==> src/rtl/div_pkg.sv <==
// Shared definitions for the divider normalisation/alignment block.
package div_pkg;

  localparam int DEFAULT_WIDTH = 32;

  typedef enum logic [1:0] {
    IDLE  = 2'd0,
    SHIFT = 2'd1,
    DONE  = 2'd2
  } state_t;

endpackage

==> src/rtl/lzc.sv <==
// Combinational leading-zero count; an all-zero input yields WIDTH.
module lzc #(
  parameter int WIDTH = 32,
  localparam int SW = $clog2(WIDTH) + 1
) (
  input  logic [WIDTH-1:0] a,
  output logic [SW-1:0]    count
);

  // Ascending scan: the highest set bit is the last to write count.
  always_comb begin
    count = SW'(WIDTH);
    for (int i = 0; i < WIDTH; i++) begin
      if (a[i]) count = SW'(WIDTH - 1 - i);
    end
  end

endmodule

==> src/rtl/norm_align.sv <==
// Divisor alignment: finds the largest k with (alb<<k) <= ala without losing bits,
// either one bit per cycle (FAST=0) or in a single cycle via leading-zero counts (FAST=1).
//
// state | meaning
// IDLE  | waiting for start
// SHIFT | iterative search, one candidate shift per cycle (FAST=0 only)
// DONE  | results valid, one-cycle done pulse
module norm_align
  import div_pkg::*;
#(
  parameter int WIDTH = DEFAULT_WIDTH,
  parameter bit FAST  = 1'b0,
  localparam int SW = $clog2(WIDTH) + 1
) (
  input  logic             clk,
  input  logic             alrst,
  input  logic             start,
  input  logic [WIDTH-1:0] ala,
  input  logic [WIDTH-1:0] alb,
  output logic             busy,
  output logic             done,
  output logic [WIDTH-1:0] shiftb,
  output logic [SW-1:0]    shamt,
  output logic             b_gt_a,
  output logic             div_zero
);

  state_t           state;
  logic [WIDTH-1:0] a_reg;
  logic [WIDTH-1:0] cur;
  logic [SW-1:0]    cnt;

  logic [SW-1:0]    fast_k;
  logic [WIDTH-1:0] fast_shift;

  generate
    if (FAST) begin : g_fast
      logic [SW-1:0]    lz_a;
      logic [SW-1:0]    lz_b;
      logic [SW-1:0]    k0;
      logic [WIDTH-1:0] sh0;
      logic             over;

      lzc #(.WIDTH(WIDTH)) u_lzc_a (.a(ala), .count(lz_a));
      lzc #(.WIDTH(WIDTH)) u_lzc_b (.a(alb), .count(lz_b));

      // Aligning MSBs overshoots by at most one position.
      assign k0         = lz_b - lz_a;
      assign sh0        = alb << k0;
      assign over       = (sh0 > ala);
      assign fast_k     = over ? (k0 - 1'b1) : k0;
      assign fast_shift = over ? (sh0 >> 1) : sh0;
    end else begin : g_slow
      assign fast_k     = '0;
      assign fast_shift = '0;
    end
  endgenerate

  always_ff @(posedge clk) begin
    if (alrst) begin
      state    <= IDLE;
      a_reg    <= '0;
      cur      <= '0;
      cnt      <= '0;
      busy     <= 1'b0;
      done     <= 1'b0;
      shiftb   <= '0;
      shamt    <= '0;
      b_gt_a   <= 1'b0;
      div_zero <= 1'b0;
    end else begin
      done <= 1'b0;
      case (state)
        IDLE: begin
          if (start) begin
            busy <= 1'b1;
            if (alb == '0) begin
              state    <= DONE;
              done     <= 1'b1;
              div_zero <= 1'b1;
              b_gt_a   <= 1'b0;
              shamt    <= '0;
              shiftb   <= '0;
            end else if (alb > ala) begin
              state    <= DONE;
              done     <= 1'b1;
              div_zero <= 1'b0;
              b_gt_a   <= 1'b1;
              shamt    <= '0;
              shiftb   <= alb;
            end else if (FAST) begin
              state    <= DONE;
              done     <= 1'b1;
              div_zero <= 1'b0;
              b_gt_a   <= 1'b0;
              shamt    <= fast_k;
              shiftb   <= fast_shift;
            end else begin
              state <= SHIFT;
              a_reg <= ala;
              cur   <= alb;
              cnt   <= '0;
            end
          end
        end
        SHIFT: begin
          // Stop when the next shift would drop the MSB or exceed the dividend.
          if (cur[WIDTH-1] || ({cur[WIDTH-2:0], 1'b0} > a_reg)) begin
            state    <= DONE;
            done     <= 1'b1;
            div_zero <= 1'b0;
            b_gt_a   <= 1'b0;
            shamt    <= cnt;
            shiftb   <= cur;
          end else begin
            cur <= {cur[WIDTH-2:0], 1'b0};
            cnt <= cnt + 1'b1;
          end
        end
        DONE: begin
          state <= IDLE;
          busy  <= 1'b0;
        end
        default: state <= IDLE;
      endcase
    end
  end

endmodule

==> config.mk <==
export PLATFORM = asap7
export DESIGN_NAME = norm_align
export DESIGN_NICKNAME = d
export VERILOG_FILES = /design/src/rtl/div_pkg.sv /design/src/rtl/lzc.sv /design/src/rtl/norm_align.sv
export SDC_FILE = /design/constraint.sdc
export NUM_CORES = 1
export LEC_CHECK = 0
export BUFFER_PORTS_ARGS = -buffer_cell BUFx4_ASAP7_75t_R
export CORE_MARGIN = 3
export CORE_UTILIZATION = 40
export CORNER = TC
export CTS_CLUSTER_SIZE = 24
export DETAILED_ROUTE_END_ITERATION = 8
export GPL_TIMING_DRIVEN = 0
export PLACE_DENSITY = 0.63
export SETUP_SLACK_MARGIN = 15.0
export SLEW_MARGIN = 20
export SYNTH_ARGS = -nofsm -noshare
export SYNTH_HDL_FRONTEND = slang
export SYNTH_SLANG_ARGS = --single-unit
==> constraint.sdc <==
# times in ps, capacitances in fF
create_clock -name clk -period 410 [get_ports clk]
set_input_delay 41 -clock clk [delete_from_list [all_inputs] [get_ports clk]]
set_output_delay 41 -clock clk [all_outputs]
set_load 2 [all_outputs]
==> results.sh, run 1 <==
export IMPL_core_um2=260
export IMPL_power_density_mw_per_mm2=11900
export IMPL_wl_mm=3.07
export IMPL_synth_xor_area_share=0.0620
export IMPL_fin_nets=1109
export IMPL_reg2reg_slack_ps=-4
export IMPL_synth_nets=925
export IMPL_cts_buffer_depth=2
export IMPL_placed_cell_area_um2=121
export IMPL_status="complete, but fails checks"
export IMPL_r2r_cells=11
export IMPL_fin_crit_sh=1.01
export IMPL_hold_path_endpoint="shamt[2]$_SDFFE_PP0P_"
export IMPL_p_leak_nw=118
export IMPL_cp_arrival_ps=485
export IMPL_yosysWarnings=1
export IMPL_fmax_ghz=2.41
export IMPL_die_w_um=22.3
export IMPL_relSlewSlack=0.756
export IMPL_critPathMaxFanout=8
export IMPL_crit_path_start_kind="flip-flop"
export IMPL_fin_worst_skew_ps=5.56
export IMPL_drive_gt1_frac=0.446
export IMPL_post_drt_wl_per_cell_um=2.62
export IMPL_grt_pass1_vias=7629
export IMPL_final_common_cell="INVx1"
export IMPL_avgSynthCellArea_um2=0.124
export IMPL_cp_top_family="simple AND/OR/NAND/NOR gates"
export IMPL_gp_congestion=0.595
export IMPL_initial_core_util=0.411
export IMPL_cpMostUsedCell="AND4x1"
export IMPL_tightest_slew_ps=78.0
export IMPL_ant_nets=0
export IMPL_setup_violations=41
export IMPL_worst_setup_path_end_kind="flip-flop"
export IMPL_grt_setup_unrepaired="true"
export IMPL_crit_slowest_cell="DFFHQNx1"
export IMPL_maxCapViolCount=0
export IMPL_ir_worst_vdd_mv=4.08
export IMPL_hp_class="in2reg"
export IMPL_syn_area_um2=107
export IMPL_gr_total_overflow=0
export IMPL_tns_ps=-111
export IMPL_antenna_cells=0
export IMPL_drt_iter0_markers=240
export IMPL_area_growth_pct=25.1
export IMPL_port_buffers=107
export IMPL_cts_root_buf="BUFx4"
export IMPL_ios=109
export IMPL_violations="negative setup slack"
export IMPL_final_cell_mix="INVx1 (137), DFFHQNx1 (113), BUFx4 (108), NAND2x1 (83), OA211x2 (82)"
export IMPL_synthFlopType="DFFHQNx1"
export IMPL_dp_hpwl_mm=2.38
export IMPL_die_area_um2=499
export IMPL_die_height_um=22.3
export IMPL_finalHoldViolations=0
export IMPL_path_buf_inv=2
export IMPL_synth_compound_area_frac=0.331
export IMPL_path_clk_slew_ps=14
export IMPL_htree_levels=4
export IMPL_required_ps=480
export IMPL_ys_ff_latch=114
export IMPL_rows=59
export IMPL_r2r_start="a_reg[27]$_SDFFE_PP0P_"
export IMPL_drt_first_pass_iters=4
export IMPL_cp_slowest_stage_delay_ps=63
export IMPL_crit_chain="XNOR2x2 > AND4x1 > AND4x1 > AND4x2 > AO211x2 > OA31x2 > OA211x2 > BUFx6f > BUFx12f > AND3x1 > AO221x2"
export IMPL_post_route_cell_area_um2=134
export IMPL_vias=8737
export IMPL_grt_max_degree=17
export IMPL_synthAdderAreaFrac=0.00738
export IMPL_synth_comb_area_leader="compound AO/OA/AOI/OAI gates"
export IMPL_drc=0
export IMPL_clock_latency_ps=84
export IMPL_yosysSeqAreaShare=0.311
export IMPL_yosysUniqueCellTypes=42
export IMPL_vias_per_cell=7.47
export IMPL_cts_buffers_inserted=17
export IMPL_maxSlewViolCount=0
export IMPL_worstReg2RegEnd="cnt[2]$_SDFFE_PP0P_"
export IMPL_path_class="reg2reg"
export IMPL_netlist_instances=858
export IMPL_cts_tree="built"
export IMPL_synthArstFlopShare=0
export IMPL_synthSimpleGateAreaFrac=0.180
export IMPL_hold_depth=3
export IMPL_period_minus_slack_ps=414
export IMPL_setup_ws_ps=-4.45
export IMPL_grtUsageTotal=0.0714
export IMPL_fillers=1429
export IMPL_grt_pass1_wl_mm=4.49
export IMPL_cts_sinks=114
export IMPL_hp_start="alrst"
per-stage QoR:
stage                     setup slack [ps]  power, mW   util  cells  hold WS (ps)
after floorplan                       7.68      0.996      -    858          56.5
after global placement               -33.9       1.13  0.467   1083          58.4
after detailed placement             -32.9       1.13  0.467   1083          58.1
after CTS                             1.61       1.56  0.507   1164         0.190
after global routing                 -9.58       1.63  0.514   1170          1.38
final                                -4.45       1.59  0.514   1170          2.39
timing repair:
action                                  4_1_cts  5_1_grt
gates cloned                                  1        3
endpoints found under the hold margin        30        2
resized for setup                            18       20
setup buffers                                22        1
hold buffers                                 30        2
endpoints found under the setup margin       81       74
pin swaps                                     4       24
tightest hold or removal path: cells and delay by family:
| family | cells | cell delay [ps] |
|---|---|---|
| AOI/OAI and AO/OA | 1 | 10 |
| and+or+nand+nor | 1 | 24 |
| buffers and inverters | 1 | 24 |
per-layer routing:
layer | wire length, µm | vias to the layer above | GRT usage
M1 | - | 3351 | -
M6 | 0 | 0 | 0
M5 | 154 | 0 | 0.0273
M4 | 346 | 95 | 0.0321
M2 | 1210 | 4775 | 0.161
M7 | 0 | - | 0
M3 | 1360 | 516 | 0.129
report_power, final:
group          total, mW  switching, mW  internal, mW
registers          0.497         0.0564         0.441
clock network      0.390          0.137         0.253
logic              0.698          0.327         0.371
total               1.59          0.521          1.06
layout make-up:
class	instances	area [µm²]	share of cell area
multi-input cells	544	62.6	0.469
flip-flops and latches	114	33.3	0.249
repair buffers	166	16.4	0.123
plain buffers	61	6.56	0.0491
inverters	138	6.05	0.0453
clock buffers	28	5.15	0.0385
well taps	118	3.44	0.0258
clock inverters	1	0.0729	0.000546
how the worst max path moves through the flow:
| stage | startpoint | end | slack [ps] | depth (start not counted) |
|---|---|---|---|---|
| final | a_reg[27]$_SDFFE_PP0P_ | cnt[2]$_SDFFE_PP0P_ | -4 | 11 |
| after CTS | a_reg[27]$_SDFFE_PP0P_ | cur[24]$_SDFFE_PP0P_ | 2 | 11 |
| after global routing | a_reg[27]$_SDFFE_PP0P_ | shiftb[21]$_SDFFE_PP0P_ | -10 | 12 |
| after detailed placement | alb[24] | a_reg[27]$_SDFFE_PP0P_ | -33 | 11 |
| after global placement | alb[24] | a_reg[23]$_SDFFE_PP0P_ | -34 | 11 |
| after floorplan | cur[29]$_SDFFE_PP0P_ | cur[2]$_SDFFE_PP0P_ | 8 | 11 |
Yosys cell counts (2+ instances only):
| cell | instances | area, µm² |
|---|---|---|
| AND2x2 | 13 | 1.14 |
| OAI21x1 | 32 | 3.73 |
| AND5x1 | 5 | 0.583 |
| INVx1 | 137 | 5.99 |
| BUFx6f | 8 | 1.17 |
| DFFHQNx1 | 114 | 33.2 |
| OAI22x1 | 6 | 0.875 |
| OR3x1 | 8 | 0.700 |
| NOR2x1 | 16 | 1.40 |
| AOI21x1 | 5 | 0.583 |
| OA22x2 | 3 | 0.437 |
| OR2x2 | 8 | 0.700 |
| OA211x2 | 82 | 9.56 |
| AO22x1 | 14 | 1.84 |
| NAND2x1 | 86 | 7.52 |
| XNOR2x2 | 37 | 5.93 |
| AO211x2 | 2 | 0.467 |
| OR4x1 | 11 | 1.12 |
| XNOR2x1 | 3 | 0.525 |
| AND3x1 | 42 | 3.67 |
| BUFx3 | 6 | 0.525 |
| MAJx2 | 6 | 0.787 |
| OR5x1 | 4 | 0.467 |
| AO21x1 | 43 | 3.76 |
| AND4x1 | 13 | 1.33 |
| AOI211x1 | 33 | 5.77 |
| OA222x2 | 4 | 0.700 |
| OA21x2 | 42 | 4.29 |
| AO221x1 | 8 | 1.17 |
| AOI22x1 | 8 | 1.17 |
| BUFx2 | 46 | 3.35 |
| NAND3x1 | 3 | 0.481 |
logic make-up after synthesis:
| family | count (synthesis) |
|---|---|
| compound gates | 287 |
| simple gates | 210 |
| buf+inv | 200 |
| flops | 114 |
| xor+xnor | 41 |
| fa+ha+maj | 6 |
No activity file was read; power rests on OpenSTA's default activity.
==> inputs of run 2 (changes only) <==
Settings changed: CELL_PAD_IN_SITES_DETAIL_PLACEMENT set to 1, CELL_PAD_IN_SITES_GLOBAL_PLACEMENT set to 1, PLACE_DENSITY 0.63 to 0.76.
Clock period 410 ps to 340 ps, I/O delays scaled along.
==> run 2 against run 1 <==
Net effect: the run still ends with negative setup slack unresolved; combinational power grew 29%; first-iteration DRC count shrank 7.9%; clock skew grew 2.4 ps; power grew 30%; utilization grew 1.9 points; design area grew 3.6%; via count grew 1.4%; sequential share of layout area shrank 0.85 points; critical path type unchanged; clock power grew 42%; global-route usage grew 0.62 points; die area is the same.
==> results.sh, run 2 (synthesis results as in run 1) <==
export IMPL_worstReg2RegEnd="cur[18]$_SDFFE_PP0P_"
export IMPL_grt_setup_unrepaired="true"
export IMPL_core_um2=260
export IMPL_maxSlewViolCount=0
export IMPL_fmax_ghz=2.34
export IMPL_setup_violations=81
export IMPL_fin_nets=1128
export IMPL_post_drt_wl_per_cell_um=2.78
export IMPL_fin_crit_sh=1.26
export IMPL_multi_input_area_um2=63.1
export IMPL_dp_cells=1083
export IMPL_maxCapViolCount=0
export IMPL_power_density_mw_per_mm2=14900
export IMPL_fillers=1796
export IMPL_cts_sinks=114
export IMPL_violations="negative setup slack"
export IMPL_power_mw=2.06
export IMPL_r2r_cells=11
export IMPL_crit_end="cur[18]$_SDFFE_PP0P_"
export IMPL_ant_nets=0
export IMPL_worst_setup_path_end_kind="flip-flop"
export IMPL_gr_total_overflow=0
export IMPL_crit_path_start_kind="flip-flop"
export IMPL_cp_slowest_stage_delay_ps=59
export IMPL_area_growth_pct=29.6
export IMPL_reg2reg_slack_ps=-87
export IMPL_required_ps=409
export IMPL_period_minus_slack_ps=427
export IMPL_vias=8856
export IMPL_r2r_start="cur[27]$_SDFFE_PP0P_"
export IMPL_drive_gt1_frac=0.464
export IMPL_cp_arrival_ps=496
export IMPL_seq_area_um2=33.3
export IMPL_cts_tree="built"
export IMPL_vias_per_cell=7.43
export IMPL_final_common_cell="INVx1"
export IMPL_hp_class="in2reg"
export IMPL_antenna_cells=0
export IMPL_crit_path_start="cur[27]$_SDFFE_PP0P_"
export IMPL_die_area_um2=499
export IMPL_drt_first_pass_iters=4
export IMPL_setup_ws_ps=-87.2
export IMPL_p_leak_nw=127
export IMPL_die_w_um=22.3
export IMPL_initial_core_util=0.411
export IMPL_critPathMaxFanout=8
export IMPL_ios=109
export IMPL_fin_cells=1192
export IMPL_dp_hpwl_mm=2.48
export IMPL_fin_worst_skew_ps=7.96
export IMPL_grtUsageTotal=0.0776
export IMPL_final_cell_mix="INVx1 (137), DFFHQNx1 (111), BUFx4 (109), NAND2x1 (83), OA211x2 (82)"
export IMPL_gp_congestion=0.604
export IMPL_tns_ps=-5993
export IMPL_status="complete, but fails checks"
export IMPL_grt_pass1_wl_mm=4.86
export IMPL_clock_latency_ps=86
export IMPL_relSlewSlack=0.757
export IMPL_crit_chain="XNOR2x2 > AND4x1 > AND4x1 > AND4x2 > AO211x2 > OA31x2 > OA211x2 > BUFx6f > BUFx12f > BUFx12f > OA211x2"
export IMPL_drc=0
export IMPL_die_height_um=22.3
export IMPL_path_clk_slew_ps=16
export IMPL_finalHoldViolations=0
export IMPL_ir_worst_vdd_mv=5.03
export IMPL_grt_pass1_vias=8193
export IMPL_cts_buffers_inserted=17
export IMPL_path_class="reg2reg"
export IMPL_tightest_slew_ps=77.8
export IMPL_wl_mm=3.31
export IMPL_grt_max_degree=17
export IMPL_htree_levels=4
export IMPL_final_core_util=0.533
export IMPL_cts_buffer_depth=2
export IMPL_port_buffers=107
export IMPL_drt_iter0_markers=221
export IMPL_cts_root_buf="BUFx4"
export IMPL_rows=59
export IMPL_crit_slowest_cell="DFFHQNx1"
export IMPL_fin_hold_ws_ps=6.74
==> run 2: repair_timing <==
action / 4_1_cts / 5_1_grt
setup buffers: 28 / 5
resized for setup: 45 / 11
hold endpoints to repair: 39 / 0
gates cloned: 9 / 2
hold buffers: 35 / 0
endpoints found under the setup margin: 81 / 81
pin swaps: 13 / 17
==> run 2: critical path: cells and delay by family, from the launching register on <==
| kind | cells | cell delay [ps] |
|---|---|---|
| AOI/OAI and AO/OA | 4 | 121 |
| xor gates and xnor gates | 1 | 34 |
| buffers and inverters | 3 | 65 |
| and+or+nand+nor | 3 | 126 |
| DFF | 1 | 59 |
==> run 2: worst min path at each step <==
stage                            start                      end  slack [ps]  cells after the start
6_report                        ala[8]    a_reg[8]$_SDFFE_PP0P_           7                      3
5_1_grt                        ala[25]   a_reg[25]$_SDFFE_PP0P_           2                      3
3_5_place_dp   shiftb[22]$_SDFFE_PP0P_  shiftb[22]$_SDFFE_PP0P_          58                      1
4_1_cts                         ala[8]    a_reg[8]$_SDFFE_PP0P_           4                      3
2_1_floorplan                  ala[10]   a_reg[10]$_SDFFE_PP0P_          53                      1
3_3_place_gp   shiftb[30]$_SDFFE_PP0P_  shiftb[30]$_SDFFE_PP0P_          59                      1
==> run 2: layout make-up <==
cell class	instances	share of cell area
buffer	62	0.0538
clock buffer	25	0.0413
inverter	138	0.0437
timing repair buffer	184	0.135
tap	118	0.0249
clock inverter	7	0.00421
multi-input combinational	544	0.456
sequential	114	0.241
==> run 2: per-stage QoR <==
stage / area [µm²] / setup slack (ps)
after floorplan: 109 / -62.2
after global placement: 123 / -97.8
after detailed placement: 123 / -103
after CTS: 137 / -74.0
after global routing: 138 / -87.6
final: 138 / -87.2
==> run 2: power by group <==
group | leakage [nW] | internal [mW] | switching [mW]
logic | 91.7 | 0.488 | 0.414
registers | 25.8 | 0.531 | 0.0680
clock network | 9.38 | 0.364 | 0.189
total | 127 | 1.38 | 0.671
==> run 2: per-layer routing <==
layer,up-vias,global-route usage,wire [µm]
M2,4861,0.169,1260
M3,512,0.148,1510
M1,3392,-,-
M5,0,0.0272,156
M7,-,0,0
M6,0,0,0
M4,91,0.0347,387
